<file path="config.mk">
export PLATFORM = asap7
export DESIGN_NAME = ex_mem_stage
export DESIGN_NICKNAME = d
export VERILOG_FILES = /design/src/rtl/ex_mem_pkg.sv /design/src/rtl/ex_mem_stage.sv
export SDC_FILE = /design/constraint.sdc
export NUM_CORES = 1
export LEC_CHECK = 0
export BUFFER_PORTS_ARGS = -buffer_cell BUFx2_ASAP7_75t_R
export CAP_MARGIN = 40
export CORE_MARGIN = 1
export CORE_UTILIZATION = 47
export CORNER = WC
export CTS_BUF_LIST = BUFx2_ASAP7_75t_R BUFx4_ASAP7_75t_R BUFx8_ASAP7_75t_R
export CTS_CLUSTER_DIAMETER = 10
export DETAILED_ROUTE_END_ITERATION = 8
export PLACE_DENSITY = 0.83
export SYNTH_ARGS = -nofsm -noshare
export SYNTH_HDL_FRONTEND = slang
export SYNTH_SLANG_ARGS = --single-unit
</file>
<file path="constraint.sdc">
# times in ps, capacitances in fF
create_clock -name clk -period 750 [get_ports clk]
set_clock_uncertainty 10 [all_clocks]
set_input_delay 75 -clock clk [delete_from_list [all_inputs] [get_ports clk]]
set_output_delay 75 -clock clk [all_outputs]
set_load 5 [all_outputs]
</file>
<file path="src/rtl/ex_mem_pkg.sv">
// Shared types and constants for the EX/MEM pipeline register stage.
package ex_mem_pkg;

  typedef enum logic {
    IDLE = 1'b0,
    TRAP = 1'b1
  } state_t;

  localparam logic [4:0]  EXC_OV    = 5'd12;
  localparam int unsigned OVF_CNT_W = 16;
  localparam int unsigned XLEN      = 32;
  localparam int unsigned REG_W     = 5;

  // Everything that travels from EX into MEM as one registered payload
  typedef struct packed {
    logic             valid;
    logic [XLEN-1:0]  alu_out;
    logic [XLEN-1:0]  rt_data;
    logic [REG_W-1:0] rd;
    logic             reg_write;
    logic             mem_read;
    logic             mem_write;
    logic             mem_to_reg;
    logic             branch_taken;
    logic [XLEN-1:0]  branch_target;
  } mem_payload_t;

endpackage

</file>
<file path="src/rtl/ex_mem_stage.sv">
// EX/MEM pipeline register with stall/flush control and an overflow trap FSM.
module ex_mem_stage
  import ex_mem_pkg::*;
(
  input  logic        clk,
  input  logic        rst,
  input  logic        stall,
  input  logic        flush,
  input  logic        ex_valid,
  input  logic [31:0] ex_pc,
  input  logic [31:0] ex_alu_out,
  input  logic        ex_zero,
  input  logic        ex_overflow,
  input  logic        ex_ovf_check,
  input  logic [31:0] ex_rt_data,
  input  logic [4:0]  ex_rd,
  input  logic        ex_reg_write,
  input  logic        ex_mem_read,
  input  logic        ex_mem_write,
  input  logic        ex_mem_to_reg,
  input  logic        ex_branch,
  input  logic        ex_branch_ne,
  input  logic [31:0] ex_branch_target,
  input  logic        exc_ack,
  output logic        mem_valid,
  output logic [31:0] mem_alu_out,
  output logic [31:0] mem_rt_data,
  output logic [4:0]  mem_rd,
  output logic        mem_reg_write,
  output logic        mem_mem_read,
  output logic        mem_mem_write,
  output logic        mem_mem_to_reg,
  output logic        branch_taken,
  output logic [31:0] branch_target,
  output logic        exc_req,
  output logic [31:0] epc,
  output logic [4:0]  exc_cause,
  output logic [15:0] ovf_count
);

  state_t                 state_q, state_d;
  mem_payload_t           pl_q, pl_d;
  logic [XLEN-1:0]        epc_q;
  logic [4:0]             cause_q;
  logic [OVF_CNT_W-1:0]   ovf_cnt_q;
  logic                   trap_c;
  logic                   load_c;
  logic                   bubble_c;

  always_ff @(posedge clk or posedge rst) begin
    if (rst) state_q <= IDLE;
    else     state_q <= state_d;
  end

  // Trap detection, next state and the payload selected for this edge
  always_comb begin
    state_d  = state_q;
    trap_c   = 1'b0;
    load_c   = flush | ~stall;
    bubble_c = 1'b0;
    pl_d     = '0;

    case (state_q)
      IDLE: begin
        trap_c = ~stall & ~flush & ex_valid & ex_overflow & ex_ovf_check;
        if (trap_c) state_d = TRAP;
      end
      TRAP: begin
        if (exc_ack && load_c) state_d = IDLE;
      end
      default: state_d = IDLE;
    endcase

    bubble_c = flush | trap_c | (state_q == TRAP) | ~ex_valid;

    if (!bubble_c) begin
      pl_d.valid         = 1'b1;
      pl_d.alu_out       = ex_alu_out;
      pl_d.rt_data       = ex_rt_data;
      pl_d.rd            = ex_rd;
      pl_d.reg_write     = ex_reg_write;
      pl_d.mem_read      = ex_mem_read;
      pl_d.mem_write     = ex_mem_write;
      pl_d.mem_to_reg    = ex_mem_to_reg;
      pl_d.branch_taken  = ex_branch & (ex_zero ^ ex_branch_ne);
      pl_d.branch_target = ex_branch_target;
    end
  end

  always_ff @(posedge clk or posedge rst) begin
    if (rst) begin
      pl_q      <= '0;
      epc_q     <= '0;
      cause_q   <= '0;
      ovf_cnt_q <= '0;
    end else begin
      if (load_c) pl_q <= pl_d;
      if (trap_c) begin
        epc_q   <= ex_pc;
        cause_q <= EXC_OV;
        if (ovf_cnt_q != {OVF_CNT_W{1'b1}})
          ovf_cnt_q <= ovf_cnt_q + OVF_CNT_W'(1);
      end
    end
  end

  assign mem_valid      = pl_q.valid;
  assign mem_alu_out    = pl_q.alu_out;
  assign mem_rt_data    = pl_q.rt_data;
  assign mem_rd         = pl_q.rd;
  assign mem_reg_write  = pl_q.reg_write;
  assign mem_mem_read   = pl_q.mem_read;
  assign mem_mem_write  = pl_q.mem_write;
  assign mem_mem_to_reg = pl_q.mem_to_reg;
  assign branch_taken   = pl_q.branch_taken;
  assign branch_target  = pl_q.branch_target;
  assign exc_req        = (state_q == TRAP);
  assign epc            = epc_q;
  assign exc_cause      = cause_q;
  assign ovf_count      = ovf_cnt_q;

endmodule
</file>
==> results of run 1 <==
cell usage in the layout (no fill, tap or decap), types with 2 or more instances in the layout:
master / netlist / routed
AND2x2: 3 / 3
AND5x1: 2 / 2
AO21x1: 3 / 3
AO32x1: 106 / 106
BUFx2: 149 / 554
BUFx3: 1 / 5
BUFx8: 0 / 18
CKINVDCx5p33: 0 / 2
DFFASRHQNx1: 157 / 157
INVx1: 160 / 158
INVx3: 0 / 2
INVx4: 0 / 2
INVx5: 0 / 3
INVx6: 0 / 4
NAND2x1: 3 / 3
NOR2x1: 3 / 3
OA21x2: 34 / 34
OAI21x1: 4 / 4
OR2x2: 34 / 34
OR3x1: 4 / 4
OR4x1: 11 / 11
OR5x1: 5 / 5
TIEHIx1: 1 / 157
TIELOx1: 1 / 3
XNOR2x1: 7 / 7
XNOR2x2: 4 / 4
how the worst max path moves through the flow:
stage	end	cells past startpoint
after floorplan	branch_taken$_DFFE_PP0P_	1
after global placement	epc[14]$_DFFE_PP0P_	5
after detailed placement	epc[12]$_DFFE_PP0P_	5
after CTS	epc[12]$_DFFE_PP0P_	5
after global routing	epc[17]$_DFFE_PP0P_	5
final	epc[17]$_DFFE_PP0P_	5
report_power, final:
part	internal (W)	leakage [nW]	switching [W]
Sequential	0.000157	324	0.00000979
Clock	0.0000748	83.7	0.0000786
Combinational	0.0000576	1090	0.0000814
Total	0.000289	1500	0.000170
metrics by stage:
stage               cell area [um^2]  hold slack (ps)  setup slack (ps)  total power (W)
finish                           149             16.1               254         0.000460
global route                     149             11.7               233         0.000474
CTS                              143           0.0733               256         0.000455
detailed placement               125             72.1               222         0.000290
global placement                 125             72.6               228         0.000289
floorplan                        111             68.2               303         0.000257
cell type report:
| type | count | area [um^2] |
|---|---|---|
| repair buffers | 560 | 41.0 |
| clock buffers | 20 | 3.32 |
| flip-flops and latches | 157 | 59.5 |
| tie cells | 160 | 7.00 |
| inverters | 161 | 7.16 |
| clock inverters | 12 | 1.90 |
| multi-input cells | 230 | 25.5 |
| well taps | 108 | 3.15 |
| fillers | 889 | 67.2 |
metal layers:
metal	track usage, %	up-vias
M2	24.0	4580
M7	0	-
M4	5.03	185
M1	-	3220
M5	4.26	0
M3	22.9	993
M6	0	0
cell families (layout without fill, tap and decap cells):
| family | Yosys count | count (layout) | share of synthesized area (%) |
|---|---|---|---|
| buffers and inverters | 315 | 753 | 17.9 |
| other | 2 | 160 | 0.0844 |
| flip-flops | 157 | 157 | 57.4 |
| AND/OR/NAND/NOR | 70 | 70 | 6.57 |
| XOR/XNOR | 12 | 12 | 1.95 |
| AO/OA/AOI/OAI | 148 | 148 | 16.1 |
critical path, cell delays in order (launching register included):
cell and delay (ps):
DFFASRHQNx1 113, INVx2 25, OR5x1 137, BUFx3 96
OR2x2 44, OA21x2 33
==> impl_metrics.py, run 1 <==
metrics = {
    "clock_network": {
        "cts_root_buf": "BUFx4",
        "clk_latency_ps": 115,
        "cts_buffer_depth": 2,
        "cts_buffers": 17,
        "clock-sinks": 157,
        "clk_pin_slew_ps": 28,
        "post-cts-setup-buffer-count": 0,
        "cts_tree": "built",
        "h-tree-depth": 4,
        "cts_resized": 0,
        "ctsHoldBuffers": 174,
    },
    "setup_path": {
        "critPathMaxFanout": 25,
        "critPathCaptureType": "flip-flop",
        "crit_path_start_kind": "flip-flop",
        "required_ps": 822,
        "r2r-start": "exc_req$_DFF_PP0_",
        "critPathKind": "flip-flop to flip-flop",
        "cp-startpoint": "exc_req$_DFF_PP0_",
        "crit_arrival_ps": 568,
        "r2r_cells": 5,
        "r2r_end": "epc[17]$_DFFE_PP0P_",
        "r2r_slack_ps": 254,
    },
    "sta": {
        "worst_pin_slew_ps": 266,
        "fmax_ghz": 2.02,
        "period_needed_ps": 496,
        "hold_violations": 0,
        "fin_setup_tns_ps": 0,
        "finalCritPeriodShare_pct": 66.2,
        "rsz0062_at_grt": "false",
        "slew_violations": 0,
        "setup_violations": 0,
        "relSlewSlack_pct": 17.0,
    },
    "run_status": {
        "status": "completed",
    },
    "synth": {
        "ys.flop_type": "DFFASRHQNx1",
        "synth.avg_cell_area_um2": 0.147,
        "async_flop_share_pct": 100,
        "ys_types": 30,
        "yosys_warnings": 1,
        "synth.most_common_cell": "INVx1",
        "yosys.area.top_type": "DFFASRHQNx1",
        "yosysTopAreaCellShare_pct": 57.4,
        "synth.area.top_cells": "DFFASRHQNx1, AO32x1, BUFx2",
        "netlist_area_um2": 104,
        "synthTopCellsByCount": "INVx1, DFFASRHQNx1, BUFx2",
        "ys_seq_area_share_pct": 57.4,
        "synthCells": 704,
        "synth-seq-cells": 157,
    },
    "power": {
        "peakVddDrop_mv": 1.52,
        "power.density_mw_per_mm2": 3100,
        "p_leak_nw": 1500,
    },
    "placed_design": {
        "place_hpwl_um": 1770,
        "place_congestion": 0.552,
        "port_buffers": 305,
        "place_inst": 1129,
    },
    "floorplanning": {
        "die_y_um": 16.9,
        "die_x_um": 16.9,
        "dieArea_um2": 284,
        "io_pins": 309,
        "core-area_um2": 216,
        "rows": 54,
        "start_util_pct": 48.1,
    },
    "worst_hold_path": {
        "worstHoldPathType": "primary input to async pin",
    },
    "detailed_routing": {
        "wl_m3_um": 1460,
        "avgRoutedWirePerCell_um": 2.06,
        "viasPerCell": 6.38,
        "drt_iter0_drc": 210,
        "m2Wirelength_um": 825,
        "top_layer": "M5",
        "m4WireLength_um": 452,
        "drt.antenna.violating_nets": 0,
        "drt-total-wl_um": 2900,
        "dr.pass1.iters": 4,
        "dr_total_vias": 8978,
        "drcViolationCount": 0,
    },
    "layout": {
        "fin_nets": 1435,
        "antennaDiodeCount": 0,
        "area_growth_pct": 43.3,
        "drive_gt1_share_pct": 51.8,
        "finalNonFillerCells": 1408,
        "post-route-util_pct": 68.9,
    },
    "flow_run": {
        "drv_cap": 0,
    },
    "grt": {
        "grt_use_total_pct": 11.4,
        "grt_max_degree": 87,
        "overflow": 0,
        "grt_pass1_vias": 8026,
        "grt_pass1_wl_um": 4150,
    },
}
Power figures use the tool's default switching activity.
==> run 2: changes to the inputs <==
- ABC_AREA: not set -> 1
- clock period: 750 -> 446 ps (I/O delays scaled with it)
==> run 2 against run 1 <==
Cell count up 14%; routed wire length grew 22%; via count is 13% higher; synthesized cell count down 9.8%; clock power grew 65%; total power up 77%; first-iteration DRC count rose by 12%; register-to-register slack lost 250 ps.
==> impl_metrics.py, run 2 <==
metrics = {
    "sta": {
        "hold_violations": 0,
        "fin_setup_tns_ps": 0,
        "fmax_ghz": 2.26,
        "finalCritPeriodShare_pct": 99.4,
        "slew_violations": 0,
        "worst_pin_slew_ps": 318,
        "relSlewSlack_pct": 0.719,
        "setup_violations": 0,
        "period_needed_ps": 443,
    },
    "setup_path": {
        "path_cells": "AND3x2 -> AND3x1 -> BUFx5 -> AO22x1 -> BUFx2",
        "crit_arrival_ps": 515,
        "crit_path_start_kind": "flip-flop",
        "required_ps": 517,
        "critPathMaxFanout": 55,
        "critPathKind": "flip-flop to flip-flop",
        "critPathMaxStageDelay_ps": 100,
        "r2r_slack_ps": 3,
        "worst_path_max_delay_cell": "DFFASRHQNx1",
        "critPathCaptureType": "flip-flop",
    },
    "floorplanning": {
        "dieArea_um2": 277,
        "die_y_um": 16.7,
        "core-area_um2": 209,
        "die_x_um": 16.7,
        "io_pins": 309,
        "rows": 53,
        "start_util_pct": 48.4,
    },
    "synth": {
        "ys.flop_type": "DFFASRHQNx1",
        "synth-seq-cells": 157,
        "yosys_warnings": 1,
        "ys_types": 25,
        "synth.avg_cell_area_um2": 0.159,
        "yosysTopAreaCellShare_pct": 59.0,
        "async_flop_share_pct": 100,
        "synth.most_common_cell": "INVx1",
        "netlist_area_um2": 101,
        "ys_seq_area_share_pct": 59.0,
        "synth.area.top_cells": "DFFASRHQNx1, AO22x1, INVx1",
        "synthCells": 635,
        "yosys.area.top_type": "DFFASRHQNx1",
        "synthTopCellsByCount": "INVx1, DFFASRHQNx1, AO22x1",
    },
    "clock_network": {
        "clk_pin_slew_ps": 28,
        "cts_buffers": 17,
        "cts_tree": "built",
        "clock-sinks": 157,
        "cts_root_buf": "BUFx4",
        "post-cts-setup-buffer-count": 0,
        "cts_buffer_depth": 2,
        "clk_latency_ps": 116,
        "h-tree-depth": 4,
    },
    "grt": {
        "grt_use_total_pct": 12.9,
        "overflow": 0,
        "grt_max_degree": 108,
        "grt_pass1_wl_um": 4580,
        "grt_pass1_vias": 8854,
    },
    "layout": {
        "multiInputGateArea_um2": 30.9,
        "area_growth_pct": 63.7,
        "layout_commonest_cell": "BUFx2",
        "antennaDiodeCount": 0,
        "finalNonFillerCells": 1604,
        "most-common-layout-cells": "BUFx2, INVx1, DFFASRHQNx1, TIEHIx1, AO22x1",
        "n_fill_cell": 725,
        "drive_gt1_share_pct": 53.6,
        "post-route-util_pct": 79.2,
        "fin_nets": 1634,
        "seq_area_um2": 59.5,
    },
    "power": {
        "peakVddDrop_mv": 2.36,
        "power.density_mw_per_mm2": 4920,
        "p_leak_nw": 1770,
    },
    "worst_hold_path": {
        "worstHoldPathType": "primary input to async pin",
    },
    "detailed_routing": {
        "drt-total-wl_um": 3530,
        "dr.pass1.iters": 4,
        "drt_iter0_drc": 236,
        "dr_total_vias": 10200,
        "drcViolationCount": 0,
        "viasPerCell": 6.35,
        "avgRoutedWirePerCell_um": 2.20,
        "drt.antenna.violating_nets": 0,
    },
    "placed_design": {
        "place_inst": 1187,
        "place_congestion": 0.563,
        "place_hpwl_um": 1820,
        "port_buffers": 305,
    },
    "flow_run": {
        "drv_cap": 0,
    },
    "run_status": {
        "status": "completed",
    },
}
## run 2: changes by cell type in the layout (fill, tap and decap cells not counted), sizes merged, moves of 22 or more
cell,previous run,this run
NAND2,3,26
BUF,580,731
AND3,1,34
AO21,3,34
AO32,106,0
AO22,0,106
OA21,34,0
NOR2,3,25
OR2,34,0
## run 2: kinds of logic (layout without fill, tap and decap cells)
family                    count (synthesis)  count (layout)  synth area share [%]
DFF                                     157             157                  59.0
buffers and inverters                   206             911                  10.3
and+or+nand+nor                          95              95                  8.83
other                                     2             160                0.0867
xor gates and xnor gates                 13              13                  2.07
AOI/OAI and AO/OA                       162             162                  19.7
## run 2: worst max-delay path, delay by kind of cell (launching register included)
kind                   cells  cell delay [ps]
AND/OR/NAND/NOR            2              117
flip-flops                 1              100
buffers and inverters      2              104
AO/OA/AOI/OAI              1               57
## run 2: final timing paths
check,cells past startpoint,start,endpoint
worst min register to register,1,exc_cause[2]$_DFFE_PP0P_,exc_cause[2]$_DFFE_PP0P_
max in group asynchronous,5,rst,branch_target[31]$_DFFE_PP0P_
worst min-delay path,4,rst,epc[23]$_DFFE_PP0P_
worst max-delay path,5,exc_req$_DFF_PP0_,mem_rt_data[12]$_DFFE_PP0P_
min in group clk,4,ex_branch,branch_taken$_DFFE_PP0P_
worst max register to register,5,exc_req$_DFF_PP0_,mem_rt_data[12]$_DFFE_PP0P_
## run 2: per-layer routing
layer  routed length, um  up-vias  track usage (%)
M1                     -     3556                -
M2                   989     5241             26.8
M3                  1810     1185             26.3
M4                   553      198             5.37
M5                   177        0             5.03
M6                     0        0                0
M7                     0        -                0
## run 2: layout make-up
type | instances | share of cell area (%)
Tie cell | 160 | 4.24
Inverter | 167 | 4.50
Clock buffer | 18 | 1.86
Tap cell | 106 | 1.87
Multi-Input combinational cell | 270 | 18.7
Sequential cell | 157 | 36.0
Clock inverter | 13 | 1.17
Timing Repair Buffer | 713 | 31.6
## run 2: what timing repair did
item                                    in CTS  in global routing
hold buffers                               246                140
endpoints found under the setup margin       0                  1
hold endpoints to repair                   205                123
gates resized for setup                      0                  1
## run 2: power by group
group / switching (W) / internal (W) / total [W]
combinational: 0.000161 / 0.000115 / 0.000278
sequential: 0.0000148 / 0.000266 / 0.000281
clock: 0.000136 / 0.000119 / 0.000254
total: 0.000312 / 0.000500 / 0.000813
## run 2: per-stage QoR
| step | area (um^2) | worst slack [ps] | hold WS, ps | power [W] |
|---|---|---|---|---|
| 2_1_floorplan | 108 | 19.7 | 43.1 | 0.000441 |
| 6_report | 165 | 2.54 | 5.46 | 0.000813 |
| 3_5_place_dp | 132 | 15.0 | 69.3 | 0.000510 |
| 5_1_grt | 165 | -4.17 | 0.965 | 0.000834 |
| 3_3_place_gp | 132 | 24.2 | 68.9 | 0.000508 |
| 4_1_cts | 155 | 16.2 | -55.0 | 0.000785 |
==> run 3: changes to the inputs <==
- GPL_TIMING_DRIVEN: not set -> 0
==> run 3 against run 2 <==
Sequential share of layout area shrank 0.31 points; die area is the same; clock-buffer cell count grew 1; hold slack lost 1.1 ps; critical path depth grew 1; largest cell class unchanged; fmax grew 3.0%; via count grew 2.9%; total power shrank 0.40%; routed wire length grew 3.5%; global-route usage grew 0.41 points; sequential power is essentially flat; first-iteration DRC count shrank 8.9%.
==> impl_metrics.py, run 3 (same netlist as run 2, synthesis figures left out) <==
metrics = {
    "power": {
        "power.net_switching_w": 0.000306,
        "p_int_w": 0.000502,
        "seqPwrFrac_pct": 34.9,
        "clkPwrFrac_pct": 30.3,
        "p_comb_share_pct": 34.8,
        "p_leak_nw": 1770,
        "swShare_pct": 37.8,
        "power.density_mw_per_mm2": 4860,
        "peakVddDrop_mv": 2.37,
    },
    "sta": {
        "relSlewSlack_pct": 56.4,
        "period_needed_ps": 431,
        "rsz0062_at_grt": "false",
        "fin_setup_tns_ps": 0,
        "setup_violations": 0,
        "finalCritPeriodShare_pct": 96.6,
        "worst_pin_slew_ps": 140,
        "timing.hold.ws_ps": 4.39,
        "layout_setup_ws_ps": 15.3,
        "fmax_ghz": 2.32,
        "hold_violations": 0,
        "slew_violations": 0,
    },
    "detailed_routing": {
        "viasPerCell": 6.46,
        "m2Wirelength_um": 998,
        "avgRoutedWirePerCell_um": 2.25,
        "m4WireLength_um": 607,
        "dr_total_vias": 10500,
        "dr.pass1.iters": 4,
        "drt_iter0_drc": 215,
        "drt.antenna.violating_nets": 0,
        "drt-total-wl_um": 3650,
        "drcViolationCount": 0,
        "wl_m3_um": 1850,
    },
    "placed_design": {
        "dpl-instance-area_um2": 134,
        "port_buffers": 305,
        "post-place-ws_ps": -13.7,
        "place_congestion": 0.563,
        "place_hpwl_um": 1940,
    },
    "layout": {
        "multiInputGateArea_um2": 31.0,
        "design_area_um2": 167,
        "drive_gt1_share_pct": 54.1,
        "antennaDiodeCount": 0,
        "post-route-util_pct": 79.9,
        "most-common-layout-cells": "BUFx2, INVx1, DFFASRHQNx1, TIEHIx1, AO22x1",
        "seq_area_um2": 59.5,
        "area_growth_pct": 65.1,
        "n_fill_cell": 749,
        "fin_nets": 1651,
        "layout_commonest_cell": "BUFx2",
    },
    "grt": {
        "overflow": 0,
        "grt_pass1_vias": 8930,
        "grt_use_total_pct": 13.3,
        "grt_max_degree": 57,
        "grt_pass1_wl_um": 4720,
    },
    "clock_network": {
        "cts_tree": "built",
        "h-tree-depth": 4,
        "clk_latency_ps": 115,
        "cts_root_buf": "BUFx4",
        "cts_buffers": 17,
        "clk_pin_slew_ps": 28,
        "cts_buffer_depth": 2,
        "clock-sinks": 157,
    },
    "setup_path": {
        "r2r_cells": 6,
        "crit_path_start_kind": "flip-flop",
        "critPathCaptureType": "flip-flop",
        "critPathMaxFanout": 10,
        "cp-startpoint": "exc_req$_DFF_PP0_",
        "critPathKind": "flip-flop to flip-flop",
        "crit_arrival_ps": 502,
        "r2r-start": "exc_req$_DFF_PP0_",
        "required_ps": 518,
    },
    "floorplanning": {
        "rows": 53,
        "die_y_um": 16.7,
        "start_util_pct": 48.4,
        "io_pins": 309,
        "die_x_um": 16.7,
        "core-area_um2": 209,
        "dieArea_um2": 277,
    },
    "worst_hold_path": {
        "worstHoldPathType": "primary input to async pin",
    },
    "run_status": {
        "status": "completed",
    },
    "flow_run": {
        "drv_cap": 0,
    },
}
[run 3: changes by cell type in the layout (fill, tap and decap cells not counted), moves of 2 or more]
cell / change
BUFx2: +15
BUFx3: +5
BUFx5: -5
BUFx24: +2
INVx4: +2
[run 3: cell type report]
| class | instances | area share, % |
|---|---|---|
| Sequential cell | 157 | 35.7 |
| Timing Repair Buffer | 691 | 30.7 |
| Multi-Input combinational cell | 270 | 18.6 |
| Inverter | 167 | 4.46 |
| Tie cell | 160 | 4.20 |
| Clock buffer | 19 | 1.89 |
| Tap cell | 106 | 1.85 |
| Buffer | 39 | 1.84 |
| Clock inverter | 12 | 0.779 |
[run 3: routing by layer]
| layer | share of wire [%] | global-route usage (%) |
|---|---|---|
| M6 | 0 | 0 |
| M4 | 17 | 5.04 |
| M5 | 5.3 | 4.87 |
| M7 | 0 | 0 |
| M2 | 27 | 27.9 |
| M3 | 51 | 27.6 |
[run 3: timing repair]
item                                    4_1_cts  5_1_grt
setup buffers                                 2        4
endpoints found under the setup margin        4       12
resized for setup                             0        1
cloned                                        0        0
endpoints found under the hold margin       188      137
hold buffers                                250      128
pin swaps                                     1        0
[run 3: path summary, 6_finish.rpt]
path                                                 end  slack (ps)
setup / recovery               mem_mem_write$_DFFE_PP0P_          15
hold / removal                  ovf_count[9]$_DFFE_PP0P_           4
setup reg to reg               mem_mem_write$_DFFE_PP0P_          15
hold reg to reg                 exc_cause[2]$_DFFE_PP0P_          76
max in group asynchronous    mem_rt_data[28]$_DFFE_PP0P_         269
min in group clk           branch_target[26]$_DFFE_PP0P_           7
[run 3: worst max-delay path: stages (launching register included)]
cell and delay [ps]:
DFFASRHQNx1 104, AND3x4 60, AND3x1 41, BUFx3 41
BUFx3 47, BUFx3 47, AO22x2 42
[run 3: metrics by stage]
stage                     power (W)  std cells
after floorplan            0.000441        793
after global placement     0.000508       1204
after detailed placement   0.000512       1206
after CTS                  0.000780       1489
after global routing       0.000830       1621
final                      0.000810       1621
[run 3: power by group through the flow]
stage,Clock [W],Sequential (W),Combinational [W]
finish,0.000245,0.000283,0.000282
global route,0.000255,0.000284,0.000291
CTS,0.000243,0.000283,0.000254
detailed placement,0,0.000288,0.000224
global placement,0,0.000288,0.000220
floorplan,0,0.000287,0.000154
